--- src/rtl/spi_apb_master.sv ---
// -----------------------------------------------------------------------------
// spi_apb_master
//   APB3 initiator. It turns single-beat host requests into APB transfers, with
//   one transfer outstanding at a time. Each transfer runs SETUP then ACCESS,
//   honours PREADY wait states and captures PSLVERR. An optional timeout aborts
//   a transfer that waits in ACCESS for too long.
//
// Ports
//   HCLK, HRESETn           clock, asynchronous active-low reset
//   req_valid/req_ready     request handshake; req_ready = (state == IDLE)
//   req_addr/write/wdata    request payload (byte address, direction, data)
//   rsp_valid/rsp_ready     response handshake
//   rsp_rdata               read data (0 for writes and for aborted transfers)
//   rsp_err                 PSLVERR seen, or the transfer timed out
//   rsp_timeout             transfer aborted by the wait-state timeout
//   busy                    state != IDLE
//   PADDR..PENABLE          APB request outputs, all registered
//   PRDATA/PREADY/PSLVERR   APB completer inputs, sampled only in ACCESS
// -----------------------------------------------------------------------------
module spi_apb_master #(
   parameter int APB_ADDR_WIDTH = 12,
   parameter int TIMEOUT_CYCLES = 256
) (
   input  logic                      HCLK,
   input  logic                      HRESETn,
   input  logic                      req_valid,
   output logic                      req_ready,
   input  logic [APB_ADDR_WIDTH-1:0] req_addr,
   input  logic                      req_write,
   input  logic [31:0]               req_wdata,
   output logic                      rsp_valid,
   input  logic                      rsp_ready,
   output logic [31:0]               rsp_rdata,
   output logic                      rsp_err,
   output logic                      rsp_timeout,
   output logic                      busy,
   output logic [APB_ADDR_WIDTH-1:0] PADDR,
   output logic [31:0]               PWDATA,
   output logic                      PWRITE,
   output logic                      PSEL,
   output logic                      PENABLE,
   input  logic [31:0]               PRDATA,
   input  logic                      PREADY,
   input  logic                      PSLVERR
);

   typedef enum logic [1:0] {IDLE, SETUP, ACCESS, RESP} state_t;

   // A zero TIMEOUT_CYCLES disables the abort. TMO_LAST is then unused.
   localparam bit          TMO_EN   = (TIMEOUT_CYCLES != 0);
   localparam logic [15:0] TMO_LAST = 16'(TIMEOUT_CYCLES - 1);

   state_t      state_q, state_d;
   logic [15:0] tmo_cnt;
   logic        tmo_hit;
   logic        addr_lsb_unused;

   // APB addresses are word aligned, so the byte-lane bits are dropped.
   assign addr_lsb_unused = ^req_addr[1:0];

   assign req_ready = (state_q == IDLE);
   assign busy      = (state_q != IDLE);

   // The abort fires in the ACCESS cycle where the counter already holds
   // TIMEOUT_CYCLES-1. That gives exactly TIMEOUT_CYCLES ACCESS cycles. If
   // PREADY is high in that same cycle, the transfer completes normally.
   assign tmo_hit = TMO_EN && !PREADY && (tmo_cnt == TMO_LAST);

   // NOTE: state registers use non-blocking assignments, so every flop
   // samples pre-edge values and the result does not depend on process order.
   always_ff @(posedge HCLK or negedge HRESETn) begin
      if (!HRESETn) state_q <= IDLE;
      else          state_q <= state_d;
   end

   // NOTE: state_d gets its default before the case. Without it, any path
   // that leaves state_d unassigned would infer a latch.
   always_comb begin
      state_d = state_q;
      unique case (state_q)
         IDLE:    if (req_valid)          state_d = SETUP;
         SETUP:                           state_d = ACCESS;
         ACCESS:  if (PREADY || tmo_hit)  state_d = RESP;
         RESP:    if (rsp_ready)          state_d = IDLE;
         default:                         state_d = IDLE;
      endcase
   end

   // NOTE: the reset is asynchronous. If HRESETn falls mid-transfer, PSEL and
   // PENABLE drop at once without waiting for a clock edge, and the transfer
   // is abandoned with no response.
   always_ff @(posedge HCLK or negedge HRESETn) begin
      if (!HRESETn) begin
         PADDR       <= '0;
         PWDATA      <= '0;
         PWRITE      <= 1'b0;
         PSEL        <= 1'b0;
         PENABLE     <= 1'b0;
         rsp_valid   <= 1'b0;
         rsp_rdata   <= '0;
         rsp_err     <= 1'b0;
         rsp_timeout <= 1'b0;
         tmo_cnt     <= '0;
      end else begin
         unique case (state_q)
            IDLE: begin
               if (req_valid) begin
                  PADDR   <= {req_addr[APB_ADDR_WIDTH-1:2], 2'b00};
                  PWRITE  <= req_write;
                  // Reads leave PWDATA at its previous value.
                  if (req_write) PWDATA <= req_wdata;
                  PSEL    <= 1'b1;
                  PENABLE <= 1'b0;
               end
            end
            SETUP: begin
               PENABLE <= 1'b1;
               tmo_cnt <= '0;
            end
            ACCESS: begin
               if (PREADY) begin
                  PSEL        <= 1'b0;
                  PENABLE     <= 1'b0;
                  rsp_rdata   <= PWRITE ? 32'h0 : PRDATA;
                  rsp_err     <= PSLVERR;
                  rsp_timeout <= 1'b0;
                  rsp_valid   <= 1'b1;
               end else begin
                  // The counter saturates and never wraps.
                  if (tmo_cnt != 16'hFFFF) tmo_cnt <= tmo_cnt + 16'd1;
                  if (tmo_hit) begin
                     PSEL        <= 1'b0;
                     PENABLE     <= 1'b0;
                     rsp_rdata   <= 32'h0;
                     rsp_err     <= 1'b1;
                     rsp_timeout <= 1'b1;
                     rsp_valid   <= 1'b1;
                  end
               end
            end
            RESP: begin
               if (rsp_ready) rsp_valid <= 1'b0;
            end
            default: ;
         endcase
      end
   end

endmodule

--- config.mk ---
export PLATFORM = ihp-sg13g2
export DESIGN_NAME = spi_apb_master
export DESIGN_NICKNAME = d
export VERILOG_FILES = /design/src/rtl/spi_apb_master.sv
export SDC_FILE = /design/constraint.sdc
export NUM_CORES = 1
export LEC_CHECK = 0
export BUFFER_PORTS_ARGS = -buffer_cell sg13g2_buf_2
export CAP_MARGIN = 10
export CORE_MARGIN = 20
export CORE_UTILIZATION = 54
export CTS_CLUSTER_SIZE = 7
export DETAILED_ROUTE_END_ITERATION = 12
export HOLD_SLACK_MARGIN = 0.1
export PLACE_DENSITY = 0.91
export RECOVER_POWER = 25
export SYNTH_ARGS = -nofsm -noshare
export SYNTH_HDL_FRONTEND = slang
export SYNTH_SLANG_ARGS = --single-unit
--- constraint.sdc ---
create_clock -name HCLK -period 2.88 [get_ports HCLK]
set_input_delay 0.144 -clock HCLK [delete_from_list [all_inputs] [get_ports HCLK]]
set_output_delay 0.144 -clock HCLK [all_outputs]
set_load 0.02 [all_outputs]
==> key figures, run 1 <==
Run status
  – Status: finished, violations left
  – Failing checks: max-fanout violations

Power and ir drop
  – Internal power component: 3.70 mW
  – Leakage power: between 200 and 300 nW
  – Proportion of power drawn by combinational gates: 28.5%
  – Switching part of the total: 26.9%
  – Power Dens Cells: 465 nW/um^2
  – Switching power of the nets: 1.36 mW
  – Worst voltage drop across the vdd grid: 7940 uV
  – Part of the power in the clock network: 15.3%
  – Sequential fraction of design power: a little under three fifths

Setup path
  – Nature of the critical path endpoint: flip-flop
  – Maximum fanout along the worst path: 8
  – Most used cell, CP: sg13g2_buf_1
  – Crit-path leading delay family: buffers and inverters
  – Number of buffers and inverters on the critical path: 3
  – Kind of critical path: flip-flop to flip-flop
  – Slowest cell on the critical path: sg13g2_nand3_1
  – Slowest cell delay on critical path: around 290 ps
  – Crit path launch type: flip-flop
  – Cell-by-cell listing of the critical path: nor2_1 > nand3_1 > buf_1 > buf_1 > buf_1 > mux2_1
  – Arrival time of data at the critical path endpoint: 1840 ps
  – Required time of the critical path: about 3100 ps

STA
  – Setup Skew: 6.24 ps
  – RSZ-0062 raised after global routing: no
  – Number of max-slew violations in the final report: 0
  – Final setup violating endpoints: 0
  – Max-fanout violation count: 1
  – Fin crit share: 56.6%
  – Final-report hold violation count: 0
  – Max frequency: 613 MHz
  – Shortest clock period the worst path allows after layout: around 1600 ps
  – Max transition margin: 82.3%
  – Final worst setup slack: 1250 ps
  – Worst Max-Slew Pin Slew: about 440 ps
  – TNS Setup: 0 ps

Routing
  – Sum of routed wire segments on Metal2: between 10000 and 15000 um
  – Remaining antenna violation count after routing: 0
  – Metal4 WL: 953 um
  – Metal3 wire length: roughly 7700 um
  – Total iterations of the first detailed-routing run: 4
  – Drt initial violations: between 200 and 250
  – Post-route DRC violation count: 0
  – Final wirelength: ~20000 um
  – Via-per-instance ratio: 6.00
  – DR top layer: Metal5
  – WL/cell: 31.2 um
  – Vias after detailed routing: roughly 3800

Clocking
  – H-tree depth reported by CTS: 4
  – CTS-repair resized insts: 0
  – Source-to-sink clock delay at the later pin of the worst-skew pair: 330 ps
  – TritonCTS clock tree: done
  – Clock transition time at the flip-flop clock pins of the worst setup and hold paths: around 40 ps
  – Worst-case clock buffer depth: 2
  – Clock sink count: 98
  – Buffer cell driving the clock tree root: sg13g2_buf_4
  – Number of CTS-inserted buffers: 17

Floorplanning
  – Number of standard-cell rows in the floorplan: 30
  – Width of the die: about 160 um
  – Effective utilization at floorplan: between 50 and 60%
  – Vert. Die Dim: between 150 and 200 um
  – Die area: 25200 sq um
  – Number of well-tap cells placed: 0
  – I/O pin count: 167
  – Core region area: 13400 sq um

Yosys
  – Multiplexer area fraction after synthesis: 10.7%
  – Most instantiated library cell after synthesis: sg13g2_dfrbpq_1
  – Cells after Synth: 348
  – Mean area per synthesized cell: 21.9 sq um
  – Number of distinct library cells after synthesis: 27
  – Leading cell types by count after synthesis: 98 x sg13g2_dfrbpq_1, 45 x sg13g2_mux2_1, 35 x sg13g2_a21o_1
  – Area of the mapped netlist: between 7000 and 8000 sq um
  – Yosys top cell by area: sg13g2_dfrbpq_1
  – Sequential element share of the synthesized area: 63.1%
  – Dominant combinational cell family by area after synthesis: simple AND/OR/NAND/NOR gates
  – Leading register cell type out of synthesis: sg13g2_dfrbpq_1
  – Synthesized-area fraction occupied by ao, oa, aoi and oai cells: 9.85%
  – Simple-gate share of the synthesized area: 13.6%
  – Fraction of post-synthesis cell area in the top cell type by area: 63.1%
  – Number of register bits inferred by synthesis: 98
  – Parity-gate share of the synthesized area counting xor and xnor cells: 0%
  – Cell types occupying the most area after synthesis: sg13g2_dfrbpq_1 63%, sg13g2_mux2_1 11%, sg13g2_a21o_1 5.8%
  – Warning count from the yosys run: 1

GRT
  – Antenna violations before repair: 0
  – Largest net degree at the start of global routing: 17
  – Global route overflow: 0
  – First-pass GRT wire length: about 30000 um
  – Vias in the first global route: 3877
  – GRT Total Usage: 10.6%

Layout
  – Area growth, synth to finish: 43.0%
  – Fraction of final layout cells with drive strength greater than 1: between 20% and 30%
  – Final antenna diode count: 0
  – Net count reported at finish: 708

Worst hold path
  – Worst Hold Class: input pin to flip-flop

Placed design
  – Detail Placement HPWL: 13800 um
  – Final weighted congestion in routability-driven placement: ~0.60
  – Quantity of I/O buffers inserted on ports: 162
  – Worst slack, placed: 1240 ps

Job
  – Max-capacitance violation count: 0
==> through the flow <==
stage / cell area, sq um / cells / hold slack [ps] / power, mW / utilization, %
finish: 10900 / 637 / 170 / 5.06 / 81.3
global route: 10900 / 637 / 157 / 5.25 / 81.3
CTS: 11000 / 637 / 160 / 5.10 / 81.8
detailed placement: 9180 / 526 / 278 / 4.26 / 68.6
global placement: 9180 / 526 / 278 / 4.20 / 68.6
floorplan: 7620 / 349 / 216 / 3.60 / -
==> cells in the final DEF (no fill, tap or decap), drive strengths merged, types with 4 or more instances in the layout <==
master / instances
a21o: 35
a21oi: 17
and2: 34
buf: 212
dfrbpq: 98
dlygate4sd3: 80
inv: 25
mux2: 45
nand2: 16
nand3: 6
nand4: 9
nor2: 14
nor2b: 5
nor3: 4
nor4: 5
o21ai: 11
or4: 5
==> power by group through the flow <==
stage	clock [mW]	combinational, mW	sequential [mW]
2_1_floorplan	0	0.523	3.08
3_3_place_gp	0	1.37	2.82
3_5_place_dp	0	1.42	2.85
4_1_cts	0.778	1.49	2.83
5_1_grt	0.825	1.55	2.88
6_report	0.774	1.44	2.84
==> worst register-to-register path, stage by stage, from the launching register on <==
cell and delay, ps:
sg13g2_dfrbpq_1 240, sg13g2_nor2_1 200, sg13g2_nand3_1 300, sg13g2_buf_1 210, sg13g2_buf_1 170, sg13g2_buf_1 210, sg13g2_mux2_1 190
==> cells by family after synthesis <==
family	Yosys count
AND/OR/NAND/NOR	108
flip-flops	98
AO/OA/AOI/OAI	67
multiplexers	45
buffers and inverters	29
other	1
==> cell type report <==
class / instances / area (sq um)
clock inverters: 14 / 76.2
repair buffers: 275 / 2940
tie cells: 2 / 14.5
multi-input cells: 220 / 2600
inverters: 11 / 59.9
clock buffers: 17 / 392
flip-flops and latches: 98 / 4800
fillers: 465 / 2510
==> flip-flops by register name (all words and copies together) (netlist names) <==
name and count:
PENABLE 1, PSEL 1, state_q 2, rsp_rdata 32
PWRITE 1, rsp_timeout 1, rsp_err 1, PWDATA 32
PADDR 10, rsp_valid 1, tmo_cnt 16
==> worst paths after layout <==
| check | depth (start not counted) | slack [ps] | startpoint | endpoint |
|---|---|---|---|---|
| max | 6 | 1250 | state_q[1] | PWDATA[24] |
| min | 3 | 170 | req_valid | PWDATA[1] |
| max in group asynchronous | 5 | 1600 | HRESETn | rsp_rdata[10] |
| max reg2reg | 6 | 1250 | state_q[1] | PWDATA[24] |
| min reg2reg | 2 | 290 | rsp_timeout | rsp_timeout |
| min in group asynchronous | 2 | 500 | HRESETn | PWDATA[1] |
==> what timing repair did <==
action                                 CTS  global route
hold buffers                            80             0
setup buffers                            0             0
endpoints found under the hold margin   82             0
==> per-layer routing <==
metal	GRT usage (%)	up-vias
Metal2	30.1	1817
Metal1	-	1863
Metal5	0	-
Metal3	14.1	141
Metal4	0.161	2
Power figures use the tool's default switching activity.
==> run 2: changes to the inputs <==
--- a/config.mk
+++ b/config.mk
@@ -8,11 +8,11 @@
 export BUFFER_PORTS_ARGS = -buffer_cell sg13g2_buf_2
 export CAP_MARGIN = 10
 export CORE_MARGIN = 20
-export CORE_UTILIZATION = 54
+export CORE_UTILIZATION = 45
 export CTS_CLUSTER_SIZE = 7
 export DETAILED_ROUTE_END_ITERATION = 12
 export HOLD_SLACK_MARGIN = 0.1
-export PLACE_DENSITY = 0.91
+export PLACE_DENSITY = 0.81
 export RECOVER_POWER = 25
 export SYNTH_ARGS = -nofsm -noshare
 export SYNTH_HDL_FRONTEND = slang
==> constraint.sdc (replaced) <==
create_clock -name HCLK -period 1.45 [get_ports HCLK]
set_input_delay 0.0725 -clock HCLK [delete_from_list [all_inputs] [get_ports HCLK]]
set_output_delay 0.0725 -clock HCLK [all_outputs]
set_load 0.02 [all_outputs]
==> run 2 against run 1 <==
The flow still finishes with violations (max-fanout violations); non-clock buffer count increased by 17; critical path depth decreased by 1; register-to-register slack got worse by 1200 ps; sequential share of layout area decreased by 0.54 points; wire length decreased by 2.3%; global-route usage decreased by 1.6 points; hold slack got worse by 61 ps; die area increased by 15%; final cell count increased by 2.7%; via count increased by 1.2%; power increased by 99%; sequential power increased by 98%; largest cell class unchanged.
==> key figures, run 2 (synthesized netlist as in run 1, its figures left out) <==
Run status
  – Status: finished, violations left (unchanged)
  – Failing checks: max-fanout violations (unchanged)

Clocking
  – CTS-repair resized insts: 0 (unchanged)
  – H-tree depth reported by CTS: 4 (unchanged)
  – Source-to-sink clock delay at the later pin of the worst-skew pair: 340 ps (was 330 ps)
  – Number of CTS-inserted buffers: 17 (unchanged)
  – Clock sink count: 98 (unchanged)
  – Buffer cell driving the clock tree root: sg13g2_buf_4 (unchanged)
  – TritonCTS clock tree: done (unchanged)
  – Worst-case clock buffer depth: 2 (unchanged)
  – Clock transition time at the flip-flop clock pins of the worst setup and hold paths: 40 ps (about the same)

Setup path
  – Most used cell, CP: sg13g2_nor3_1 (was sg13g2_buf_1)
  – Slack of the worst reg-to-reg path: 100 ps (was 1250 ps)
  – Worst r2r src: tmo_cnt[1] (was state_q[1])
  – Required time of the critical path: 1660 ps (was 3090 ps)
  – Kind of critical path: flip-flop to flip-flop (unchanged)
  – Crit-path leading delay family: simple AND/OR/NAND/NOR gates (was buffers and inverters)
  – Slowest cell delay on critical path: 350 ps (was 290 ps)
  – Cell-by-cell listing of the critical path: nand4_1 > buf_1 > nor3_1 > and4_1 > nor3_1 (was nor2_1 > nand3_1 > buf_1 > buf_1 > buf_1 > mux2_1)
  – Number of buffers and inverters on the critical path: 1 (was 3)
  – Maximum fanout along the worst path: 7 (was 8)
  – Arrival time of data at the critical path endpoint: 1560 ps (was 1840 ps)
  – Nature of the critical path endpoint: flip-flop (unchanged)
  – Terminus of the critical flop-to-flop path: tmo_cnt[11] (was PWDATA[24])
  – Crit path launch type: flip-flop (unchanged)
  – Cells on worst reg2reg path: 5 (was 6)
  – Slowest cell on the critical path: sg13g2_nor3_1 (was sg13g2_nand3_1)

STA
  – Fin crit share: 93.3% (was 56.6%)
  – Worst Max-Slew Pin Slew: 403 ps (was 445 ps)
  – Max frequency: 739 MHz (was 613 MHz)
  – Setup Skew: 5.76 ps (was 6.24 ps)
  – TNS Setup: 0 ps (unchanged)
  – Max-fanout violation count: 1 (unchanged)
  – RSZ-0062 raised after global routing: no (unchanged)
  – Shortest clock period the worst path allows after layout: 1350 ps (was 1630 ps)
  – Minimum hold slack: 109 ps (was 170 ps)
  – Number of max-slew violations in the final report: 0 (unchanged)
  – Max transition margin: 83.9% (was 82.3%)
  – Final-report hold violation count: 0 (unchanged)
  – Final setup violating endpoints: 0 (unchanged)

Power and ir drop
  – Switching power of the nets: 2.69 mW (was 1.36 mW)
  – Worst voltage drop across the vdd grid: 12900 uV (was 7940 uV)
  – Final total power: 10.1 mW (was 5.06 mW)
  – Internal power component: 7.39 mW (was 3.70 mW)
  – Leakage power: 415 nW (was 262 nW)
  – Part of the power in the clock network: 15.4% (was 15.3%)
  – Sequential fraction of design power: 55.7% (was 56.2%)
  – Switching part of the total: 26.7% (was 26.9%)
  – Power Dens Cells: 915 nW/um^2 (was 465 nW/um^2)
  – Proportion of power drawn by combinational gates: 28.8% (was 28.5%)

Floorplanning
  – Number of standard-cell rows in the floorplan: 33 (was 30)
  – Effective utilization at floorplan: 47.1% (was 56.8%)
  – Core region area: 16200 sq um (was 13400 sq um)
  – Number of well-tap cells placed: 0 (unchanged)
  – Die area: 28900 sq um (was 25200 sq um)
  – I/O pin count: 167 (unchanged)
  – Vert. Die Dim: 170 um (was 159 um)
  – Width of the die: 170 um (was 159 um)

GRT
  – Vias in the first global route: 3898 (was 3877)
  – Global route overflow: 0 (unchanged)
  – GRT Total Usage: 8.98% (was 10.6%)
  – Largest net degree at the start of global routing: 17 (unchanged)
  – First-pass GRT wire length: 28500 um (was 29900 um)
  – Antenna violations before repair: 0 (unchanged)

Routing
  – Vias after detailed routing: 3868 (was 3823)
  – Final wirelength: 19400 um (was 19900 um)
  – Via-per-instance ratio: 5.91 (was 6.00)
  – Total iterations of the first detailed-routing run: 4 (unchanged)
  – Remaining antenna violation count after routing: 0 (unchanged)
  – Drt initial violations: 222 (was 234)
  – Post-route DRC violation count: 0 (unchanged)
  – WL/cell: 29.7 um (was 31.2 um)

Worst hold path
  – Hold Path Sink: PADDR[7] (was PWDATA[1])
  – Hold wc startpoint: req_valid (unchanged)
  – Hold Path Depth: 3 (unchanged)
  – Worst Hold Class: input pin to flip-flop (unchanged)

Placed design
  – Final weighted congestion in routability-driven placement: 0.573 (was 0.601)
  – Placed insts: 542 (was 526)
  – Detail Placement HPWL: 13800 um (about the same)
  – Quantity of I/O buffers inserted on ports: 162 (unchanged)

Job
  – Max-capacitance violation count: 0 (unchanged)

Layout
  – Filler Cell Count: 745 (was 465)
  – Net count reported at finish: 725 (was 708)
  – Area growth, synth to finish: 44.8% (was 43.0%)
  – Largest registers: PWDATA (32), rsp_rdata (32), tmo_cnt (16) (unchanged)
  – Final antenna diode count: 0 (unchanged)
  – Most frequent standard cell in the layout excluding fill and tap cells: sg13g2_buf_2 (unchanged)
  – Fraction of final layout cells with drive strength greater than 1: 22.6% (was 22.1%)
  – Top library cells by usage in the layout, fill and taps aside: 127 x sg13g2_buf_2, 98 x sg13g2_dfrbpq_1, 85 x sg13g2_buf_1 (was 120 x sg13g2_buf_2, 98 x sg13g2_dfrbpq_1, 80 x sg13g2_dlygate4sd3_1)
  – Final std cells w/o fill: 654 (was 637)
## run 2: cell count changes in the layout (fill, tap and decap cells not counted)
cell          delta
sg13g2_buf_2     +7
sg13g2_buf_1    +10
## run 2: how the worst max path moves through the flow
| stage | depth (start not counted) | slack (ps) | endpoint | from |
|---|---|---|---|---|
| 4_1_cts | 6 | 110 | rsp_rdata[8] | tmo_cnt[1] |
| 6_report | 5 | 100 | tmo_cnt[11] | tmo_cnt[1] |
| 3_5_place_dp | 6 | 120 | rsp_rdata[16] | tmo_cnt[1] |
| 5_1_grt | 5 | 10 | tmo_cnt[12] | tmo_cnt[0] |
| 2_1_floorplan | 5 | 310 | PWDATA[11] | state_q[1] |
| 3_3_place_gp | 6 | 130 | rsp_rdata[27] | tmo_cnt[1] |
## run 2: metrics by stage
stage               utilization, %  setup WS, ps  area, sq um
floorplan                        -           309         7620
global placement              57.6           134         9310
detailed placement            57.6           120         9310
CTS                           68.6           106        11100
global route                  68.2          9.86        11000
finish                        68.2          97.3        11000
## run 2: worst register-to-register path, delay by kind of cell, from the launching register on
| family | cells | stage delay (ps) |
|---|---|---|
| flip-flops | 1 | 250 |
| buffers and inverters | 1 | 150 |
| AND/OR/NAND/NOR | 4 | 810 |
## run 2: layer usage
metal / global-route usage (%) / up-vias / routed length, um
Metal3: 12.5 / 125 / 7890
Metal4: 0.207 / 2 / 649
Metal2: 24.7 / 1841 / 10900
Metal1: - / 1900 / -
Metal5: 0 / - / 12
## run 2: what timing repair did
item | CTS | global route
endpoints found under the setup margin | 0 | 21
hold buffers | 80 | 0
hold endpoints to repair | 83 | 0
setup buffers | 0 | 1
## run 2: layout make-up
cell class	instances	area [sq um]	share of cell area [%]
timing repair buffer	292	3080	27.9
sequential	98	4800	43.6
multi-input combinational	220	2600	23.6
tie	2	14.5	0.132
inverter	11	59.9	0.543
clock buffer	17	392	3.56
clock inverter	14	76.2	0.692
## run 2: power by group through the flow
stage               sequential (mW)  clock, mW  combinational (mW)
finish                         5.62       1.56                2.91
floorplan                      6.12          0                1.04
detailed placement             5.65          0                2.84
global route                   5.70       1.68                3.11
global placement               5.62          0                2.78
CTS                            5.62       1.58                3.00
==> run 3: changes to the inputs <==
--- a/config.mk
+++ b/config.mk
@@ -8,12 +8,15 @@
 export BUFFER_PORTS_ARGS = -buffer_cell sg13g2_buf_2
 export CAP_MARGIN = 10
 export CORE_MARGIN = 20
-export CORE_UTILIZATION = 45
+export CORE_UTILIZATION = 46
+export CTS_BUF_LIST = sg13g2_buf_2
 export CTS_CLUSTER_SIZE = 7
 export DETAILED_ROUTE_END_ITERATION = 12
 export HOLD_SLACK_MARGIN = 0.1
-export PLACE_DENSITY = 0.81
+export PLACE_DENSITY = 0.83
 export RECOVER_POWER = 25
+export SLEW_MARGIN = 20
 export SYNTH_ARGS = -nofsm -noshare
 export SYNTH_HDL_FRONTEND = slang
 export SYNTH_SLANG_ARGS = --single-unit
+export TNS_END_PERCENT = 1
==> run 3 against run 2 <==
The run still ends with max-fanout violations unresolved; utilization decreased by 0.12 points; setup slack got worse by 38 ps; clock power decreased by 47%; fmax decreased by 2.7%; via count decreased by 1.9%; largest power group unchanged.
==> key figures, run 3 (synthesized netlist as in run 1, its figures left out) <==
Routing
  – Total iterations of the first detailed-routing run: 4 (unchanged)
  – Sum of routed wire segments on Metal2: 10900 um (about the same)
  – Remaining antenna violation count after routing: 0 (unchanged)
  – Post-route DRC violation count: 0 (unchanged)
  – Metal4 WL: 645 um (was 649 um)
  – Via-per-instance ratio: 5.79 (was 5.91)
  – Vias after detailed routing: 3796 (was 3868)
  – WL/cell: 29.6 um (was 29.7 um)
  – Drt initial violations: 211 (was 222)
  – Final wirelength: 19400 um (about the same)
  – Metal3 wire length: 7880 um (was 7890 um)

Setup path
  – Slowest cell on the critical path: sg13g2_dlygate4sd3_1 (was sg13g2_nor3_1)
  – Crit-path leading delay family: buffers and inverters (was simple AND/OR/NAND/NOR gates)
  – Kind of critical path: flip-flop to flip-flop (unchanged)
  – Number of buffers and inverters on the critical path: 2 (was 1)
  – Required time of the critical path: 1680 ps (was 1660 ps)
  – Crit path launch type: flip-flop (unchanged)
  – Arrival time of data at the critical path endpoint: 1620 ps (was 1560 ps)
  – Slack of the worst reg-to-reg path: 60 ps (was 100 ps)
  – Slowest cell delay on critical path: 360 ps (was 350 ps)
  – Cell-by-cell listing of the critical path: nand4_1 > nor4_2 > buf_1 > o21ai_1 > nand2_1 > dlygate4sd3_1 (was nand4_1 > buf_1 > nor3_1 > and4_1 > nor3_1)
  – Nature of the critical path endpoint: flip-flop (unchanged)
  – Maximum fanout along the worst path: 5 (was 7)

Clocking
  – Clock transition time at the flip-flop clock pins of the worst setup and hold paths: 100 ps (was 40 ps)
  – Buffer cell driving the clock tree root: sg13g2_buf_2 (was sg13g2_buf_4)
  – TritonCTS clock tree: done (unchanged)
  – CTS-repair resized insts: 0 (unchanged)
  – Clock sink count: 98 (unchanged)
  – Number of CTS-inserted buffers: 17 (unchanged)
  – Worst-case clock buffer depth: 2 (unchanged)
  – Source-to-sink clock delay at the later pin of the worst-skew pair: 350 ps (was 340 ps)
  – H-tree depth reported by CTS: 4 (unchanged)

Power and ir drop
  – Worst voltage drop across the vdd grid: 7500 uV (was 12900 uV)
  – Leakage power: 415 nW (about the same)
  – Power Dens Cells: 866 nW/um^2 (was 915 nW/um^2)

Layout
  – Net count reported at finish: 727 (was 725)
  – Largest registers: PWDATA (32), rsp_rdata (32), tmo_cnt (16) (unchanged)
  – Fraction of final layout cells with drive strength greater than 1: 27.9% (was 22.6%)
  – Top library cells by usage in the layout, fill and taps aside: 179 x sg13g2_buf_2, 98 x sg13g2_dfrbpq_1, 82 x sg13g2_dlygate4sd3_1 (was 127 x sg13g2_buf_2, 98 x sg13g2_dfrbpq_1, 85 x sg13g2_buf_1)
  – Area growth, synth to finish: 42.9% (was 44.8%)
  – Final antenna diode count: 0 (unchanged)
  – Post-route standard cell area excluding fillers: 10900 sq um (was 11000 sq um)
  – Most frequent standard cell in the layout excluding fill and tap cells: sg13g2_buf_2 (unchanged)

Floorplanning
  – Number of well-tap cells placed: 0 (unchanged)
  – Core region area: 16000 sq um (was 16200 sq um)
  – Effective utilization at floorplan: 47.6% (was 47.1%)
  – Width of the die: 169 um (was 170 um)
  – I/O pin count: 167 (unchanged)
  – Vert. Die Dim: 169 um (was 170 um)
  – Number of standard-cell rows in the floorplan: 33 (unchanged)
  – Die area: 28400 sq um (was 28900 sq um)

Run status
  – Failing checks: max-fanout violations (unchanged)
  – Status: finished, violations left (unchanged)

Job
  – Max-capacitance violation count: 0 (unchanged)

Placed design
  – Detail Placement HPWL: 13800 um (about the same)
  – Quantity of I/O buffers inserted on ports: 162 (unchanged)
  – Final weighted congestion in routability-driven placement: 0.592 (was 0.573)
  – Area after detailed placement: 9320 sq um (was 9310 sq um)

STA
  – Final-report hold violation count: 0 (unchanged)
  – Number of max-slew violations in the final report: 0 (unchanged)
  – Final setup violating endpoints: 0 (unchanged)
  – Shortest clock period the worst path allows after layout: 1390 ps (was 1350 ps)
  – Max transition margin: 87.9% (was 83.9%)
  – Fin crit share: 95.9% (was 93.3%)
  – Setup Skew: 23.5 ps (was 5.76 ps)
  – Max-fanout violation count: 1 (unchanged)
  – RSZ-0062 raised after global routing: no (unchanged)
  – TNS Setup: 0 ps (unchanged)
  – Max frequency: 719 MHz (was 739 MHz)
  – Worst Max-Slew Pin Slew: 304 ps (was 403 ps)

GRT
  – GRT Total Usage: 9.11% (was 8.98%)
  – First-pass GRT wire length: 28700 um (was 28500 um)
  – Vias in the first global route: 3943 (was 3898)
  – Global route overflow: 0 (unchanged)
  – Antenna violations before repair: 0 (unchanged)
  – Largest net degree at the start of global routing: 17 (unchanged)

Worst hold path
  – Worst Hold Class: input pin to flip-flop (unchanged)
## run 3: path summary, 6_finish.rpt
path                            cells past startpoint   startpoint       endpoint
worst min-delay path                                5    req_valid        PENABLE
worst max register to register                      6   tmo_cnt[6]     state_q[0]
worst min register to register                      2  rsp_timeout    rsp_timeout
max in group asynchronous                           5      HRESETn     PWDATA[18]
worst max-delay path                                6   tmo_cnt[6]     state_q[0]
min in group asynchronous                           3      HRESETn  rsp_rdata[26]
## run 3: routing by layer
metal / up-vias / GRT usage [%] / part of all wire (%)
Metal1: 1893 / - / -
Metal2: 1791 / 25.2 / 56
Metal3: 112 / 12.6 / 41
Metal4: 0 / 0.241 / 3.3
Metal5: - / 0 / 0
## run 3: tightest hold or removal path, stage by stage
cell and delay (ps):
sg13g2_buf_2 60, sg13g2_nand2_1 60, sg13g2_buf_1 160, sg13g2_o21ai_1 80, sg13g2_nor2b_1 40
## run 3: layout make-up
class,instances,area [sq um]
Fill cell,699,5110
Sequential cell,98,4800
Tie cell,2,14.5
Inverter,11,59.9
Multi-Input combinational cell,220,2600
Timing Repair Buffer,294,3170
Clock buffer,17,154
Clock inverter,14,76.2
## run 3: repair_timing
item                                   CTS  global route
hold buffers                            82             0
setup buffers                            0             0
endpoints found under the hold margin   90             0
## run 3: metrics by stage
step                hold slack (ps)  instances  util, %  total power [mW]  setup WS (ps)
global placement                253        543     58.3              8.39            213
detailed placement              258        543     58.3              8.49            197
global route                    120        656     68.0              9.83           14.5
CTS                             124        656     68.1              9.44           87.1
floorplan                       145        349        -              7.16            309
finish                          169        656     68.0              9.42           59.4
## run 3: where the power goes
group / internal [mW] / switching [mW] / total [mW]
sequential: 5.15 / 0.438 / 5.59
clock: 0.259 / 0.575 / 0.834
combinational: 1.43 / 1.57 / 3.00
total: 6.84 / 2.58 / 9.42
